### src/rtl/counter_updn.sv
// counter_updn: modulo-MODULUS up/down counter with sync clear/load, terminal count and wrap pulse.
// Latency: count and wrap update on the rising clk edge; tc is combinational from count and up.
// Backpressure: none; every edge is consumed. Optional macro COUNTER_SAT_EN selects saturating mode.
module counter_updn #(
  parameter int     WIDTH   = 8,
  parameter longint MODULUS = 256
) (
  input  logic             clk,
  input  logic             reset,
  input  logic             en,
  input  logic             up,
  input  logic             clr,
  input  logic             load,
  input  logic [WIDTH-1:0] load_val,
  output logic [WIDTH-1:0] count,
  output logic             tc,
  output logic             wrap
);

  // All boundary arithmetic runs one bit wider than the count so that
  // MODULUS = 2**WIDTH is representable and increments cannot overflow.
  localparam logic [WIDTH:0]   MOD_EXT = (WIDTH+1)'(MODULUS);
  localparam logic [WIDTH:0]   ONE_EXT = (WIDTH+1)'(1);
  localparam logic [WIDTH:0]   MAX_EXT = MOD_EXT - ONE_EXT;
  localparam logic [WIDTH-1:0] MAX_CNT = MAX_EXT[WIDTH-1:0];

  // Elaboration-time guards on the legal parameter ranges.
  if (WIDTH < 2 || WIDTH > 32) begin : g_bad_width
    $error("counter_updn: WIDTH must be in 2..32");
  end
  if (MODULUS < 2 || MODULUS > (64'd1 << WIDTH)) begin : g_bad_modulus
    $error("counter_updn: MODULUS must be in 2..2**WIDTH");
  end

  logic [WIDTH:0]   cnt_ext;
  logic [WIDTH:0]   inc_ext;
  logic [WIDTH:0]   dec_ext;
  logic [WIDTH:0]   lv_ext;
  logic             at_top;
  logic             at_bot;
  logic             lv_in_range;
  logic [WIDTH-1:0] next_count;
  logic             next_wrap;

  assign cnt_ext = {1'b0, count};
  assign lv_ext  = {1'b0, load_val};
  assign inc_ext = cnt_ext + ONE_EXT;
  assign dec_ext = cnt_ext - ONE_EXT;

  // The top boundary is where the widened increment reaches MODULUS; the
  // bottom boundary is where the widened decrement borrows into the MSB.
  assign at_top      = (inc_ext == MOD_EXT);
  assign at_bot      = dec_ext[WIDTH];
  assign lv_in_range = (lv_ext < MOD_EXT);

  // Terminal count follows the direction input directly, regardless of en.
  assign tc = up ? at_top : at_bot;

`ifdef COUNTER_SAT_EN

  // Set once a boundary edge has been blocked, so further blocked edges do
  // not re-pulse wrap; cleared by any movement, clear or load.
  logic sat_hit;
  logic next_sat_hit;

  // Next-state selection with clr > load > en priority, saturating at the ends.
  always_comb begin
    next_count   = count;
    next_wrap    = 1'b0;
    next_sat_hit = sat_hit;
    if (clr) begin
      next_count   = '0;
      next_sat_hit = 1'b0;
    end else if (load) begin
      next_count   = lv_in_range ? load_val : MAX_CNT;
      next_sat_hit = 1'b0;
    end else if (en) begin
      if (up ? at_top : at_bot) begin
        next_wrap    = ~sat_hit;
        next_sat_hit = 1'b1;
      end else begin
        next_count   = up ? inc_ext[WIDTH-1:0] : dec_ext[WIDTH-1:0];
        next_sat_hit = 1'b0;
      end
    end
  end

  // Saturation memory register, cleared asynchronously with the counter.
  always_ff @(posedge clk or negedge reset) begin
    if (!reset) begin
      sat_hit <= 1'b0;
    end else begin
      sat_hit <= next_sat_hit;
    end
  end

`else

  // Next-state selection with clr > load > en priority, wrapping at the ends.
  always_comb begin
    next_count = count;
    next_wrap  = 1'b0;
    if (clr) begin
      next_count = '0;
    end else if (load) begin
      next_count = lv_in_range ? load_val : MAX_CNT;
    end else if (en) begin
      if (up) begin
        next_count = at_top ? '0 : inc_ext[WIDTH-1:0];
        next_wrap  = at_top;
      end else begin
        next_count = at_bot ? MAX_CNT : dec_ext[WIDTH-1:0];
        next_wrap  = at_bot;
      end
    end
  end

`endif

  // Count and wrap registers; reset forces both to zero immediately.
  always_ff @(posedge clk or negedge reset) begin
    if (!reset) begin
      count <= '0;
      wrap  <= 1'b0;
    end else begin
      count <= next_count;
      wrap  <= next_wrap;
    end
  end

endmodule

### config.mk
export PLATFORM = asap7
export DESIGN_NAME = counter_updn
export DESIGN_NICKNAME = d
export VERILOG_FILES = /design/src/rtl/counter_updn.sv
export SDC_FILE = /design/constraint.sdc
export NUM_CORES = 1
export LEC_CHECK = 0
export BUFFER_PORTS_ARGS = -buffer_cell BUFx4_ASAP7_75t_R
export CAP_MARGIN = 20
export CORE_MARGIN = 2
export CORE_UTILIZATION = 52
export CORNER = TC
export CTS_CLUSTER_DIAMETER = 25
export DETAILED_ROUTE_END_ITERATION = 6
export PLACE_DENSITY = 0.83
export SETUP_SLACK_MARGIN = 20.0
export SLEW_MARGIN = 20
export SYNTH_ARGS = -nofsm -noshare
export SYNTH_HDL_FRONTEND = slang
export SYNTH_SLANG_ARGS = --single-unit
### constraint.sdc
# times in ps, capacitances in fF
create_clock -name clk -period 310 [get_ports clk]
set_input_delay 46.5 -clock clk [delete_from_list [all_inputs] [get_ports clk]]
set_output_delay 46.5 -clock clk [all_outputs]
set_load 1 [all_outputs]
After elaboration in Yosys (flattened, before gate mapping):

Cells that the tools add are included.

* add/subtract/negate cells: 2
* magnitude comparators: 1
* eq/ne operators: 1
* muxes and demuxes: 11
* reductions and logical operators: 1

Operator list (count)
* 2-to-1 mux 8 bit: 7
* adder 8 x 1 -> 9 bit (second input constant): 1
* equality test 9 bit (second input constant): 1
* < comparator 8 x 9 -> 1 bit (second input constant): 1
* subtractor 8 x 1 -> 9 bit (second input constant): 1
* 2-to-1 mux 1 bit: 4
* nonzero test 3 bit: 1

* bits in registers: 9
* input bits: 14
* output and inout port bits: 10
* word-level logic and storage cells: 18

Longest topological paths before layout:

Gate-level depths: netlist (run 1).

* word-level depth: 7
* mapped depth: 5
* gate-level depth less buffers: 5

Worst setup path after synthesis (run 1):

Ideal clock, no wire load.

* kind: register to register
* from: reg count[0]
* to: reg count[7]
* setup time: 18.4 ps
* data arrival time: 232.7 ps
* required time: 291.6 ps
* setup slack: 58.8 ps
* cell stages (with the launch flop): 6
* buffers on the path: 0
* clock period less this slack: 251.2 ps
* path through: DFFASRHQNx1 > OR4x1 > NOR2x1 > AO21x2 > AND5x2 > OR3x2

* longest elaborated chain between the ends: 7
* elaborated cells on any way between the ends: 9
* those cells by class: 2 x add/sub; 1 x eq/ne; 6 x mux

Ends and longest elaborated chain
* start: declaration: line 15 `output logic [WIDTH-1:0] count,`
* start signal: assignment: line 126 `count <= next_count;`
* adder 8 x 1 -> 9 bit: line 47 `assign inc_ext = cnt_ext + ONE_EXT;`
* equality test 9 bit: line 52 `assign at_top = (inc_ext == MOD_EXT);`
* 2-to-1 mux 8 bit: line 109 `next_count = at_top ? '0 : inc_ext[WIDTH-1:0];`
* 2-to-1 mux 8 bit *: line 108 `if (up) begin`
* 2-to-1 mux 8 bit *: line 107 `end else if (en) begin`
* 2-to-1 mux 8 bit *: line 105 `end else if (load) begin`
* 2-to-1 mux 8 bit *: line 103 `if (clr) begin`

Every way passes the cells marked *; elsewhere a longest branch is shown, timed or not. The select of a mux whose other input is x is not followed.
A chain may end at the register's enable or synchronous reset.

Worst setup path in the final report (run 1):

* from: reg count[2]
* to: out tc

* longest elaborated chain between the ends: 3
* elaborated cells on any way between the ends: 4
* those cells by class: 2 x add/sub; 1 x eq/ne; 1 x mux

Ends and longest elaborated chain
* adder 8 x 1 -> 9 bit: line 47
* equality test 9 bit: line 52
* 2-to-1 mux 1 bit *: line 57 `assign tc = up ? at_top : at_bot;`
* end: declaration: line 16 `output logic tc,`

Every way passes the cells marked *; elsewhere a longest branch is shown, timed or not.

==> impl_metrics.env, run 1 <==
export IMPL_status="completed"
export IMPL_n_antenna_cell=0
export IMPL_synth_flop_cell="DFFASRHQNx1"
export IMPL_cts_tree="built"
export IMPL_clk_pin_slew_ps=20
export IMPL_vias=1049
export IMPL_synth_comb_area_leader="simple AND/OR/NAND/NOR gates"
export IMPL_ys_warn_count=1
export IMPL_setup_viol=0
export IMPL_crit_required_ps=264
export IMPL_syn_area_sq_um=11.08
export IMPL_cts_max_level=1
export IMPL_worstPathArrival_ps=237
export IMPL_ctsRootBufferMaster="BUFx2"
export IMPL_peakVddDrop_mv=2.060
export IMPL_synth_top_cells_by_count="INVx1 (13), DFFASRHQNx1 (9), AND2x2 (7), OR3x1 (7)"
export IMPL_worst_slack_ps=26.27
export IMPL_p_sw_frac=0.3531
export IMPL_first_global_vias=963
export IMPL_r2r_start="count[2]"
export IMPL_synth_area_leaders="DFFASRHQNx1 (31%), AND2x2 (5.5%), OR3x1 (5.5%)"
export IMPL_n_fill_cell=93
export IMPL_ant_nets=0
export IMPL_crit_fanout=3
export IMPL_use_m3=0.09268
export IMPL_overflow=0
export IMPL_rsz0062_at_grt="no"
export IMPL_layout_nets=152
export IMPL_final_max_slew_viol_count=0
export IMPL_synth_compound_area_share=0.1882
export IMPL_fin_crit_ps=283.7
export IMPL_dp_hpwl_um=216.8
export IMPL_power_internal_uw=68.40
export IMPL_drtIter0Drc=8
export IMPL_ios=24
export IMPL_synthSimpleGateAreaFrac=0.3737
export IMPL_power_frac_seq=0.278
export IMPL_cts_buffers=3
export IMPL_maxSlewHeadroom=0.8565
export IMPL_finalHoldViolCount=0
export IMPL_rows=16
export IMPL_syn_inst=89
export IMPL_critical_path_cell_chain="OR4x1, NOR2x1, AO21x2, AND2x4, BUFx4f"
export IMPL_area_growth_syn_to_layout_pct=45.92
export IMPL_leakagePower_nw=13.11
export IMPL_setup_tns_ps=0
export IMPL_clock_latency_ps=40
export IMPL_track_usage=0.04618
export IMPL_skew_ps=2.344
export IMPL_place_area_sq_um=14.73
export IMPL_synthArstFlopShare=1.000
export IMPL_grt_busiest_layer="M3"
export IMPL_combPwrFrac=0.473
export IMPL_slowest_stage="DFFASRHQNx1"
export IMPL_synth_top_area_cell="DFFASRHQNx1"
export IMPL_netlist_cell_type_count=29
export IMPL_wl_um=281
export IMPL_coreArea_sq_um=19.60
export IMPL_cts_sinks=9
export IMPL_dp_slack_ps=39.79
export IMPL_fin_area_sq_um=16.17
export IMPL_min_path_type="in -> async"
export IMPL_routabilityCongestion=0.5256
export IMPL_worst_pin_slew_ps=45.92
export IMPL_holdBufCountCts=0
export IMPL_avgViaCountPerCell=6.207
export IMPL_power_density_mw_per_mm2=6540
export IMPL_synthXorXnorAreaFrac=0.05789
export IMPL_path_class="reg -> out"
export IMPL_cpPeakStageDelay_ps=68
export IMPL_grt_pass1_wl_um=452
export IMPL_cp_end_kind="output port"
export IMPL_avgSynthCellArea_sq_um=0.1245
export IMPL_timing_reg2reg_setup_slack_ps=39
export IMPL_fin_crit_sh=0.9153
export IMPL_yosysMostFrequentCell="INVx1"
export IMPL_rr_endpoint="count[7]"
export IMPL_ys_seq_area_frac=0.3079
export IMPL_critPathLaunchType="flip-flop"
export IMPL_clkPwrFrac=0.249
export IMPL_ys_seq_elements=9
export IMPL_yosysTopAreaCellShare=0.3079
export IMPL_drive_gt1_frac=0.4672
export IMPL_fp_dieW_um=8.616
export IMPL_power_switching_uw=37.34
export IMPL_die_y_um=8.616
export IMPL_initial_core_util=0.5655
export IMPL_wire_per_inst_um=1.663
export IMPL_dieArea_sq_um=74.24
export IMPL_clk_path_buf_depth=2
export IMPL_grt_max_degree=15
export IMPL_dr_pass1_iters=2
export IMPL_grt_use_m4=0.01716
export IMPL_reg2regPathDepth=7
export IMPL_port_buffers=23
export IMPL_timing_fmax_ghz=3.524
export IMPL_drc_errors=0
export IMPL_grt_m2_usage=0.09121
export IMPL_synth_adder_area_share=0
export IMPL_drv_cap=0
-- flip-flops by register name (all words and copies together) (netlist names) --
| signal | flops |
|---|---|
| count | 8 |
| wrap | 1 |
-- logic make-up (layout without fill, tap and decap cells) --
kind of cell	Yosys count	count (layout)
AO/OA/AOI/OAI	19	19
XOR/XNOR	4	4
flip-flops	9	9
buffers and inverters	16	56
AND/OR/NAND/NOR	40	40
other	1	9
-- power by group through the flow --
stage | combinational, mW | sequential, mW | clock, mW
floorplan | 0.0277 | 0.0312 | 0
global placement | 0.0419 | 0.0312 | 0
detailed placement | 0.0422 | 0.0313 | 0
CTS | 0.0479 | 0.0295 | 0.0260
global route | 0.0522 | 0.0295 | 0.0279
finish | 0.0501 | 0.0294 | 0.0263
-- metal layers --
| metal | part of all wire | wire, um |
|---|---|---|
| M2 | 0.34 | 96 |
| M3 | 0.48 | 135 |
| M4 | 0.11 | 31 |
| M5 | 0.060 | 17 |
| M6 | 0 | 0 |
| M7 | 0 | 0 |
-- timing repair --
item / 4_1_cts / 5_1_grt
setup buffers: 8 / 5
setup endpoints to repair: 1 / 1
resized for setup: 0 / 1
pin swaps: 1 / 3
-- placed cells by master, fill, tap and decap left out, types with 2 or more instances in the layout --
| master | netlist | final |
|---|---|---|
| AOI21x1 | 2 | 2 |
| INVx1 | 13 | 13 |
| AND4x1 | 3 | 3 |
| DFFASRHQNx1 | 9 | 9 |
| OR3x1 | 7 | 7 |
| BUFx2 | 1 | 4 |
| TIEHIx1 | 1 | 9 |
| XNOR2x2 | 3 | 3 |
| NAND3x1 | 2 | 2 |
| NOR2x1 | 4 | 4 |
| BUFx3 | 0 | 14 |
| INVx2 | 2 | 2 |
| AO32x1 | 4 | 4 |
| OR4x1 | 3 | 3 |
| NAND2x1 | 3 | 3 |
| OA211x2 | 3 | 3 |
| AND2x2 | 7 | 7 |
| AND3x1 | 5 | 5 |
| AO21x1 | 5 | 5 |
| AND4x2 | 2 | 2 |
| BUFx4 | 0 | 22 |
-- how the worst max path moves through the flow --
| stage | start | to | slack, ps | cells after the start |
|---|---|---|---|---|
| final | count[2] | tc | 26 | 5 |
| after global routing | count[2] | tc | 19 | 5 |
| after CTS | count[2] | tc | 23 | 5 |
| after detailed placement | count[1] | tc | 40 | 5 |
| after global placement | count[1] | tc | 46 | 5 |
| after floorplan | count[0] | count[7] | 59 | 5 |
-- critical path, delay by kind of cell, from the launching register on --
kind / cells / cell delay, ps
AOI/OAI and AO/OA: 1 / 26
buffers and inverters: 1 / 16
DFF: 1 / 68
and+or+nand+nor: 3 / 86
-- final cells by class --
cell class / instances / area (sq um) / area share
tap: 32 / 0.9331 / 0.05771
sequential: 9 / 3.412 / 0.2110
timing repair buffer: 37 / 3.587 / 0.2218
clock buffer: 4 / 0.2916 / 0.01803
inverter: 15 / 0.6853 / 0.04238
multi-input combinational: 63 / 6.867 / 0.4247
tie: 9 / 0.3937 / 0.02435
-- per-stage QoR --
| stage | utilization | power, mW | hold slack, ps | std cells |
|---|---|---|---|---|
| after floorplan | - | 0.05888 | 25.34 | 97 |
| after global placement | 0.7515 | 0.07315 | 49.56 | 152 |
| after detailed placement | 0.7515 | 0.07350 | 49.67 | 152 |
| after CTS | 0.8021 | 0.1033 | 3.647 | 164 |
| after global routing | 0.8251 | 0.1096 | 0.9042 | 169 |
| final | 0.8251 | 0.1058 | 2.473 | 169 |
(Power assumes the default switching activity.)
==> run 2: changes to the inputs <==
RECOVER_POWER = 100   (was not set)
==> run 2 against run 1 <==
Sequential power is essentially flat. Critical endpoint unchanged. Cell count stayed put. Largest power group unchanged. Clock skew grew 0.30 ps.
==> impl_metrics.env, run 2 (synthesized netlist as in run 1, its figures left out) <==
export IMPL_status="completed"
export IMPL_worstPathArrival_ps=240
export IMPL_vias=1049
export IMPL_dp_slack_ps=39.79
export IMPL_peakVddDrop_mv=2.035
export IMPL_port_buffers=23
export IMPL_track_usage=0.04618
export IMPL_clk_path_buf_depth=2
export IMPL_dp_hpwl_um=216.8
export IMPL_ant_nets=0
export IMPL_final_common_cell="BUFx4"
export IMPL_power_density_mw_per_mm2=6539
export IMPL_use_m3=0.09268
export IMPL_fp_dieW_um=8.616
export IMPL_critPathLaunchType="flip-flop"
export IMPL_cts_tree="built"
export IMPL_maxSlewHeadroom=0.8574
export IMPL_combPwrFrac=0.466
export IMPL_largestRegisters="count (8), wrap (1)"
export IMPL_wire_per_inst_um=1.680
export IMPL_n_fill_cell=104
export IMPL_setup_viol=0
export IMPL_rsz0062_at_grt="no"
export IMPL_clock_latency_ps=40
export IMPL_cts_max_level=1
export IMPL_cp_end_kind="output port"
export IMPL_dieArea_sq_um=74.24
export IMPL_drc_errors=0
export IMPL_overflow=0
export IMPL_clk_pin_slew_ps=20
export IMPL_worst_slack_ps=23.34
export IMPL_fin_crit_sh=0.9247
export IMPL_final_max_slew_viol_count=0
export IMPL_power_switching_uw=36.99
export IMPL_cts_sinks=9
export IMPL_grt_pass1_wl_um=452
export IMPL_avgViaCountPerCell=6.207
export IMPL_cp_top_family="flip-flops"
export IMPL_fin_crit_ps=286.7
export IMPL_coreArea_sq_um=19.60
export IMPL_worst_pin_slew_ps=45.63
export IMPL_ios=24
export IMPL_setup_tns_ps=0
export IMPL_grt_use_m4=0.01716
export IMPL_p_sw_frac=0.3556
export IMPL_layout_common_cells="BUFx4 (21), BUFx2 (15), INVx1 (13)"
export IMPL_power_frac_seq=0.282
export IMPL_grt_max_degree=15
export IMPL_crit_fanout=4
export IMPL_drive_gt1_frac=0.4672
export IMPL_routabilityCongestion=0.5256
export IMPL_timing_fmax_ghz=3.488
export IMPL_crit_buf_inv=3
export IMPL_first_global_vias=963
export IMPL_grt_busiest_layer="M3"
export IMPL_cts_buffers=3
export IMPL_grt_m2_usage=0.09121
export IMPL_wl_um=284
export IMPL_largest_register_ffs=8
export IMPL_critical_path_cell_chain="BUFx2, INVx1, AND3x1, AO21x2, AND2x2, BUFx2"
export IMPL_skew_ps=2.647
export IMPL_ctsRootBufferMaster="BUFx2"
export IMPL_dr_pass1_iters=3
export IMPL_path_class="reg -> out"
export IMPL_layout_nets=152
export IMPL_clkPwrFrac=0.252
export IMPL_crit_required_ps=264
export IMPL_rows=16
export IMPL_die_y_um=8.616
export IMPL_finalHoldViolCount=0
export IMPL_max_flop_register="count"
export IMPL_min_path_type="in -> async"
export IMPL_drv_cap=0
export IMPL_cp_common_cell="BUFx2"
export IMPL_whs_ps=0.4799
export IMPL_power_internal_uw=67.01
export IMPL_area_growth_syn_to_layout_pct=43.55
export IMPL_initial_core_util=0.5655
export IMPL_cpPeakStageDelay_ps=66
export IMPL_leakagePower_nw=12.35
export IMPL_slowest_stage="DFFASRHQNx1"
export IMPL_drtIter0Drc=9
export IMPL_n_antenna_cell=0
run 2: metal layers:
metal	up-vias	part of all wire	wire length, um
M7	-	0	0
M6	0	0	0
M5	0	0.060	17
M4	23	0.11	31
M3	81	0.49	138
M2	541	0.34	97
M1	404	-	-
run 2: power by group through the flow:
stage,clock [mW],sequential (mW),combinational [mW]
floorplan,0,0.0312,0.0277
global placement,0,0.0312,0.0419
detailed placement,0,0.0313,0.0422
CTS,0.0260,0.0295,0.0479
global route,0.0279,0.0294,0.0506
finish,0.0262,0.0294,0.0485
run 2: worst paths after layout:
| check | slack [ps] | cells past startpoint | to | from |
|---|---|---|---|---|
| max reg2reg | 39 | 8 | count[7] | count[5] |
| max | 23 | 6 | tc | count[5] |
| min in group clk | 27 | 2 | count[6] | clr |
| max in group asynchronous | 293 | 1 | wrap | reset |
| min reg2reg | 93 | 2 | count[4] | count[4] |
| min | 0.5 | 1 | count[4] | reset |
run 2: area by class of cell:
class	instances	area [sq um]	share of cell area
multi-input cells	63	6.809	0.4280
tie cells	9	0.3937	0.02475
inverters	15	0.6853	0.04308
well taps	32	0.9331	0.05866
flip-flops and latches	9	3.412	0.2145
clock buffers	4	0.2916	0.01833
repair buffers	37	3.383	0.2126
run 2: through the flow:
step | std cells | utilization | instance area [sq um] | power (mW)
after global placement | 152 | 0.7515 | 14.73 | 0.07315
after detailed placement | 152 | 0.7515 | 14.73 | 0.07350
after CTS | 164 | 0.8021 | 15.72 | 0.1033
after global routing | 169 | 0.8118 | 15.91 | 0.1079
after floorplan | 97 | - | 11.43 | 0.05888
final | 169 | 0.8118 | 15.91 | 0.1040
run 2: repair_timing:
action,4_1_cts,5_1_grt
hold buffers,0,0
pin swaps,1,3
resized for setup,0,1
endpoints found under the setup margin,1,1
setup buffers,8,5
run 2: worst register-to-register path: stages (launching register included):
cell         delay (ps)
DFFASRHQNx1          66
BUFx2                32
INVx1                13
AND3x1               26
AO21x2               22
BUFx3                16
BUFx2                20
AND5x2               41
OR3x2                18
